`config.mk`:
```
export PLATFORM = asap7
export DESIGN_NAME = philo_monitor
export DESIGN_NICKNAME = d
export VERILOG_FILES = /design/src/rtl/philo_pkg.sv /design/src/rtl/philo_wait_ctr.sv /design/src/rtl/philo_monitor.sv
export SDC_FILE = /design/constraint.sdc
export NUM_CORES = 1
export LEC_CHECK = 0
export BUFFER_PORTS_ARGS = -buffer_cell BUFx2_ASAP7_75t_R
export CAP_MARGIN = 0
export CORE_UTILIZATION = 58
export CORNER = WC
export CTS_CLUSTER_DIAMETER = 30
export DETAILED_ROUTE_END_ITERATION = 6
export GPL_ROUTABILITY_DRIVEN = 0
export PLACE_DENSITY = 0.78
export REMOVE_ABC_BUFFERS = 1
export SYNTH_ARGS = -nofsm -noshare
export SYNTH_HDL_FRONTEND = slang
export SYNTH_SLANG_ARGS = --single-unit
```
`constraint.sdc`:
```
# times in ps, capacitances in fF
create_clock -name clock -period 1260 [get_ports clock]
set_input_delay 252 -clock clock [delete_from_list [all_inputs] [get_ports clock]]
set_output_delay 252 -clock clock [all_outputs]
set_load 2 [all_outputs]
```
`src/rtl/philo_pkg.sv`:
```
// Shared definitions for the dining-philosophers ring: per-philosopher state encoding.
package philo_pkg;

  localparam int unsigned ST_W = 2;

  typedef enum logic [ST_W-1:0] {
    THINKING = 2'd0,
    READING  = 2'd1,
    EATING   = 2'd2,
    HUNGRY   = 2'd3
  } state_t;

  function automatic logic is_state(logic [ST_W-1:0] s, state_t v);
    return s == v;
  endfunction

endpackage

```
`src/rtl/philo_wait_ctr.sv`:
```
// Per-philosopher consecutive-HUNGRY counter, saturating at MAX_WAIT, with a starvation hit strobe.
module philo_wait_ctr #(
  parameter int unsigned CW       = 4,
  parameter int unsigned MAX_WAIT = 15
) (
  input  logic clock,
  input  logic reset_n,
  input  logic en,
  input  logic clr,
  input  logic hungry,
  output logic hit_c
);

  localparam logic [CW-1:0] CNT_MAX = CW'(MAX_WAIT);
  localparam logic [CW-1:0] CNT_PRE = CW'(MAX_WAIT - 1);

  logic [CW-1:0] cnt;

  always_ff @(posedge clock or negedge reset_n) begin
    if (!reset_n) begin
      cnt <= '0;
    end else if (clr) begin
      cnt <= '0;
    end else if (en) begin
      if (!hungry)
        cnt <= '0;
      else if (cnt < CNT_MAX)
        cnt <= cnt + CW'(1);
    end
  end

  // Fires on the sample that brings the run to MAX_WAIT and on every saturated sample after.
  assign hit_c = en & ~clr & hungry & (cnt >= CNT_PRE);

endmodule

```
`src/rtl/philo_monitor.sv`:
```
// Passive safety/liveness observer of the philosopher ring: mutex breaches, starvation,
// and the concurrent-eater high-water mark, all with two-cycle latency.
module philo_monitor
  import philo_pkg::*;
#(
  parameter int unsigned N        = 16,
  parameter int unsigned MAX_WAIT = 15,
  parameter int unsigned CW       = 4,
  parameter int unsigned IW       = 4
) (
  input  logic              clock,
  input  logic              reset_n,
  input  logic [ST_W*N-1:0] st,
  input  logic              enable,
  input  logic              clear,
  output logic              mutex_err,
  output logic [IW-1:0]     mutex_idx,
  output logic              starve_err,
  output logic [IW-1:0]     starve_idx,
  output logic [IW:0]       eaters,
  output logic [IW:0]       eaters_max
);

  localparam int unsigned EW = IW + 1;

  logic [ST_W*N-1:0] st_q;
  logic [N-1:0]      eat_c;
  logic [N-1:0]      hungry_c;
  logic [N-1:0]      pair_c;
  logic [N-1:0]      hit_c;
  logic [IW-1:0]     pair_idx_c;
  logic [IW-1:0]     hit_idx_c;
  logic [EW-1:0]     eaters_c;

  for (genvar i = 0; i < N; i++) begin : g_ph
    assign eat_c[i]    = is_state(st_q[ST_W*i +: ST_W], EATING);
    assign hungry_c[i] = is_state(st_q[ST_W*i +: ST_W], HUNGRY);
    assign pair_c[i]   = eat_c[i] & eat_c[(i + 1) % N];

    philo_wait_ctr #(
      .CW       (CW),
      .MAX_WAIT (MAX_WAIT)
    ) u_wait (
      .clock   (clock),
      .reset_n (reset_n),
      .en      (enable),
      .clr     (clear),
      .hungry  (hungry_c[i]),
      .hit_c   (hit_c[i])
    );
  end

  // Lowest-index encoders for first breach, plus eater popcount.
  always_comb begin
    pair_idx_c = '0;
    hit_idx_c  = '0;
    eaters_c   = '0;
    for (int i = N - 1; i >= 0; i--) begin
      if (pair_c[i]) pair_idx_c = IW'(i);
      if (hit_c[i])  hit_idx_c  = IW'(i);
    end
    for (int i = 0; i < N; i++)
      eaters_c = eaters_c + EW'(eat_c[i]);
  end

  always_ff @(posedge clock or negedge reset_n) begin
    if (!reset_n) begin
      st_q <= '0;
    end else if (enable) begin
      st_q <= st;
    end
  end

  // Clear wins over checking; the eater count itself keeps tracking the sampled ring.
  always_ff @(posedge clock or negedge reset_n) begin
    if (!reset_n) begin
      mutex_err  <= 1'b0;
      mutex_idx  <= '0;
      starve_err <= 1'b0;
      starve_idx <= '0;
      eaters     <= '0;
      eaters_max <= '0;
    end else if (clear) begin
      mutex_err  <= 1'b0;
      mutex_idx  <= '0;
      starve_err <= 1'b0;
      starve_idx <= '0;
      eaters_max <= '0;
      if (enable) eaters <= eaters_c;
    end else if (enable) begin
      eaters <= eaters_c;
      if (eaters_c > eaters_max) eaters_max <= eaters_c;
      if (!mutex_err && (|pair_c)) begin
        mutex_err <= 1'b1;
        mutex_idx <= pair_idx_c;
      end
      if (!starve_err && (|hit_c)) begin
        starve_err <= 1'b1;
        starve_idx <= hit_idx_c;
      end
    end
  end

endmodule

```
## After elaboration in Yosys (flattened, before gate mapping)

Index checks and enable logic that the tools add are counted.

- $add $sub $neg: 31
- Magnitude comparators: 33
- Equality and inequality tests: 48
- Muxes and demuxes: 111
- Bitwise operators: 50
- Reduce and logical (&&, ||, !) cells: 29

Operators with widths:

| operator | count |
|---|---|
| 4-bit two-way mux | 102 |
| 4-bit by 1-bit adder with 4-bit output, second input constant | 16 |
| 2-bit == test, second input constant | 32 |
| 4-bit greater-or-equal comparator, second input constant | 16 |
| 4-bit < comparator, second input constant | 16 |
| 5-bit by 1-bit adder with 5-bit output | 11 |
| 1-bit bitwise AND | 49 |
| 3-bit != test, second input constant | 16 |
| 2-bit AND reduction | 19 |
| 16-bit OR reduction | 2 |
| 5-bit two-way mux | 3 |
| 2-bit nonzero test | 4 |
| 1-bit two-way mux | 6 |
| 4-bit by 1-bit adder with 5-bit output | 1 |
| 5-bit > comparator | 1 |
| 3-bit by 1-bit adder with 4-bit output | 1 |
| 2-bit by 1-bit adder with 3-bit output | 1 |
| 1-bit by 1-bit adder with 2-bit output | 1 |
| 1-bit logical AND | 2 |
| 1-bit logical NOT | 2 |
| 1-bit inverter | 1 |

- Register bits: 116
- Input port bits: 36
- Word-level logic and storage cells: 325

## Longest topological paths before layout

- Depth in word-level cells: 23
- Gate-level depth with buffers: 19
- Depth with buffers taken out: 18

## By module

From an unflattened synthesis, not the netlist that was laid out.

- Cell total of the unflattened synthesis: 776
- Area, all modules: 105.370 µm²

By module, submodules not included:

| module | times used | cells an instance | area each (µm²) |
|---|---|---|---|
| philo_wait_ctr | 16 | 25 | 3.528 |
| philo_monitor | 1 | 376 | 48.916 |

## Least setup slack after synthesis

No wires, ideal clock.

- Path kind: reg2reg
- From: reg st_q[1]
- To: reg eaters_max[1]
- Data arrival time: 1,102.6 ps
- Required time: 1,226.7 ps
- Setup slack: 124.2 ps
- Cell stages (with the launch flop): 19
- Buffers on the path: 1
- Clock period less this slack: 1,135.8 ps
- Path through: DFFASRHQNx1 -> INVx1 -> AND2x2 -> FAx1 -> INVx1 -> FAx1 -> INVx1 -> FAx1 -> INVx1 -> FAx1 -> OR3x1 -> FAx1 -> AND2x2 -> OA31x2 -> MAJx2 -> MAJx2 -> AOI211x1 -> AO32x1 -> BUFx2

- Longest elaborated chain between the ends: 19

Ends and longest elaborated chain:

| element | line | source |
|---|---|---|
| start, declared | philo_monitor.sv:26 | `logic [ST_W*N-1:0] st_q;` |
| start signal, assigned | philo_monitor.sv:70 | `st_q <= st;` |
| 2-bit == test (*) | philo_pkg.sv:14 | `return s == v;` |
| 1-bit by 1-bit adder with 2-bit output (*) | philo_monitor.sv:63 | `eaters_c = eaters_c + EW'(eat_c[i]);` |
| 2-bit by 1-bit adder with 3-bit output (*) | philo_monitor.sv:63 |  |
| 3-bit by 1-bit adder with 4-bit output (*) | philo_monitor.sv:63 |  |
| 4-bit by 1-bit adder with 5-bit output (*) | philo_monitor.sv:63 |  |
| 5-bit by 1-bit adder with 5-bit output (*) (11 in series) | philo_monitor.sv:63 |  |
| named net eaters_c[1] | philo_monitor.sv:33 | `logic [EW-1:0] eaters_c;` |
| 5-bit > comparator or 5-bit two-way mux (tied branches) | philo_monitor.sv:92 | `if (eaters_c > eaters_max) eaters_max <= eaters_c;` |
| 2-bit nonzero test (no line) or 5-bit two-way mux (tied branches) | -- |  |
| 2-bit AND reduction (no line) or 5-bit two-way mux (tied branches) | -- |  |
| end signal, assigned | philo_monitor.sv:92 |  |
| end, declared | philo_monitor.sv:21 | `output logic [IW:0] eaters_max` |

Mark *: on every way through the listed nets, which the timed path passes. The rest lies on a longest branch. The select of a mux whose other input is x is not followed.
A chain may end at the register's enable or synchronous reset.

## Worst setup path in the final report

- From: reg st_q[1]
- To: reg eaters_max[0]

- Longest elaborated chain between the ends: 19

Ends and longest elaborated chain:

| element | line |
|---|---|
| 2-bit == test | philo_pkg.sv:14 |
| 1-bit by 1-bit adder with 2-bit output | philo_monitor.sv:63 |
| 2-bit by 1-bit adder with 3-bit output | philo_monitor.sv:63 |
| 3-bit by 1-bit adder with 4-bit output | philo_monitor.sv:63 |
| 4-bit by 1-bit adder with 5-bit output | philo_monitor.sv:63 |
| 5-bit by 1-bit adder with 5-bit output (11 in series) | philo_monitor.sv:63 |
| named net eaters_c[1] | philo_monitor.sv:33 |
| 5-bit > comparator | philo_monitor.sv:92 |
| 2-bit nonzero test (no line) | -- |
| 2-bit AND reduction (no line) | -- |

The timed path passes the listed nets, and every way through them passes these cells. The select of a mux whose other input is x is not followed.

==> qor.yml <==
status: "completed"
grt_pass1_wl_mm: 3.426
setup_viol: 0
synth_seq_area_share_pct: 41.43
dieArea_um2: 241.1
post-route-drc-count: 0
combPwrFrac_pct: 34.3
p_leak_nw: 1182
fin_skew_ps: 7.814
hold_violations: 0
routed_wl_mm: 2.128
nNetsFinal: 976
hold_path_class: "register to register"
cp-start-kind: "register"
m2_length_um: 763
rows: 49
synth_compound_area_share_pct: 23.00
switching_share_pct: 33.72
netlist_instances: 780
dp_hpwl_mm: 1.536
ant_nets: 0
crit_path_frequent_cell: "FAx1"
critical_path.max_stage_delay_ps: 192
worstMarginPinSlew_ps: 235.8
synth_xor_area_share_pct: 1.662
slew_violations: 0
synth.distinct_cells: 45
synth_fa_ha_area_share_pct: 2.294
drtIter0Drc: 222
crit_buf_inv: 2
clk_path_buf_depth: 2
synth_area_um2: 106.1
min_period_over_period_pct: 93.20
pin_count: 56
clock_sinks: 116
max_cap_violations: 0
fin_ws_ps: 85.63
postCtsSetupRepairBufs: 0
core-area_um2: 178.6
drive_gt1_share_pct: 27.71
synth-simple-area-share_pct: 23.52
postLayoutCoreUtil_pct: 67.22
timing.slew.headroom_pct: 26.32
p_total_mw: 0.2685
viasPerCell: 7.425
cts_resized: 0
clk_latency_ps: 124
grt_use_total_pct: 10.89
cts_made_buffers: 17
initial_core_util_pct: 59.42
power.density_nw_per_um2: 2237
post_drt_wl_per_cell_um: 2.046
cts_hold_buf: 0
ir_drop_uv: 1203
synth_flop_cell: "DFFASRHQNx1"
grt_pass1_vias: 6882
internal-power_mw: 0.1768
power.switching_mw: 0.09056
dp_slack_ps: 90.50
fmax_ghz: 0.8515
worst_setup_path_end_kind: "register"
cp_top_family: "adder cells"
cts_tree: "built"
seqPwrFrac_pct: 28.6
crit_arrival_ps: 1264
grt_max_degree: 71
tns_ps: 0
die_height_um: 15.53
synth_comb_area_leader: "simple AND/OR/NAND/NOR gates"
num_antenna_cells: 0
dr_wl_m3_mm: 1.069
synthArstFlopShare_pct: 100.0
rsz0062_at_grt: "no"
clockPowerShare_pct: 37.1
critPathSlowestCell: "FAx1"
root_buffer: "BUFx4"
cp_max_fo: 5
route.m4.wl_um: 251
synth.avg_cell_area_um2: 0.1361
die_w_um: 15.53
grt_overflow_total: 0
ys_warn_count: 1
ys_ff_latch: 116
path_cells: "INVx1, AND2x2, FAx1, INVx1, FAx1, FAx1, FAx1, FAx1, AND2x2, OA31x2, MAJx2, MAJx2, AOI211x1, AO32x1"
htree_levels: 4
dr_total_vias: 7722
min_period_ps: 1174
syn_to_final_growth_pct: 13.13
cp.required_ps: 1350
numPortBuffers: 55
drtPass1Iterations: 4
clkTransAtPathRegs_ps: 21
crit_type: "register to register"
[cell usage in the layout (no fill, tap or decap), types with 14 or more instances in the layout]
cell type / count
AOI21x1: 19
INVx1: 101
DFFASRHQNx1: 116
TIEHIx1: 116
AO32x1: 14
OR2x2: 17
OR4x1: 23
BUFx10: 20
BUFx2: 59
OR3x1: 43
NOR2x1: 60
NAND2x1: 25
AO21x1: 72
OAI21x1: 14
OA21x2: 44
AND2x2: 55
AND3x1: 16
OA211x2: 22
[power by group through the flow]
stage	clock network [mW]	registers (mW)	logic, mW
after floorplan	0	0.0765	0.0758
after global placement	0	0.0776	0.0909
after detailed placement	0	0.0778	0.0915
after CTS	0.100	0.0767	0.0919
after global routing	0.104	0.0775	0.0963
final	0.0996	0.0769	0.0921
[registers in the layout, summed over array words and instances (netlist names)]
register         cells
mutex_err            1
g_ph.u_wait.cnt     64
starve_err           1
eaters               5
st_q                32
eaters_max           5
starve_idx           4
mutex_idx            4
[cells in the mapped netlist, types with 2 or more instances]
master         n  area, µm²
DFFASRHQNx1  116      43.97
INVx1        101      4.418
AO21x1        72      6.299
NOR2x1        60      5.249
AND2x2        55      4.811
OA21x2        44      4.491
OR3x1         43      3.762
BUFx2         41      2.989
NAND2x1       25      2.187
OR4x1         23      2.347
OA211x2       22      2.566
AOI21x1       19      2.216
OR2x2         17      1.487
AND3x1        16      1.400
AO32x1        14      1.633
OAI21x1       14      1.633
FAx1          10      2.041
AOI22x1        9      1.312
AND4x1         8     0.8165
NOR3x1         8      1.283
XNOR2x2        7      1.123
AND5x1         6     0.6998
AO221x1        6     0.8748
AO22x1         5     0.6561
OR5x1          5     0.5832
AOI211x1       4     0.6998
XOR2x2         4     0.6415
MAJx2          3     0.3937
OA222x2        3     0.5249
BUFx12f        2     0.5249
BUFx6f         2     0.2916
OA31x2         2     0.4374
OA33x2         2     0.2916
[worst paths after layout]
| check | from | end | slack [ps] | cells past startpoint |
|---|---|---|---|---|
| worst max register to register | st_q[1]$_DFFE_PN0P_ | eaters_max[0]$_DFFE_PN0P_ | 86 | 14 |
| min in group asynchronous | reset_n | g_ph[8].u_wait.cnt[0]$_DFFE_PN0P_ | 159 | 1 |
| max in group asynchronous | reset_n | st_q[26]$_DFFE_PN0P_ | 876 | 2 |
| worst min-delay path | starve_idx[0]$_DFFE_PN0P_ | starve_idx[0]$_DFFE_PN0P_ | 83 | 1 |
| worst max-delay path | st_q[1]$_DFFE_PN0P_ | eaters_max[0]$_DFFE_PN0P_ | 86 | 14 |
| worst min register to register | starve_idx[0]$_DFFE_PN0P_ | starve_idx[0]$_DFFE_PN0P_ | 83 | 1 |
[routing by layer]
metal  up-vias  GRT usage [%]  part of all wire (%)
M1        2858              -                     -
M2        4271          26.14                    36
M3         541          21.84                    50
M4          52          2.808                    12
M5           0          2.598                   2.1
M6           0              0                     0
M7           -              0                     0
[final cells by class]
cell class	count	area (µm²)
tie	116	5.074
inverter	103	4.622
multi-input combinational	514	53.57
timing repair buffer	62	4.607
tap	98	2.858
fill	936	58.54
sequential	116	43.97
clock buffer	26	4.957
clock inverter	5	0.4082
[metrics by stage]
stage	hold slack (ps)	cell area, µm²	instances
after floorplan	79.48	107.2	849
after global placement	83.68	114.7	1009
after detailed placement	83.96	114.7	1009
after CTS	83.92	120.1	1040
after global routing	86.32	120.1	1040
final	83.19	120.1	1040
[kinds of logic after synthesis]
logic type      Yosys count
other cells               1
buf+inv                 149
flops                   116
fa+ha+maj                13
compound gates          221
simple gates            269
xor+xnor                 11
Note: power is estimated with default switching activity, not from simulation.
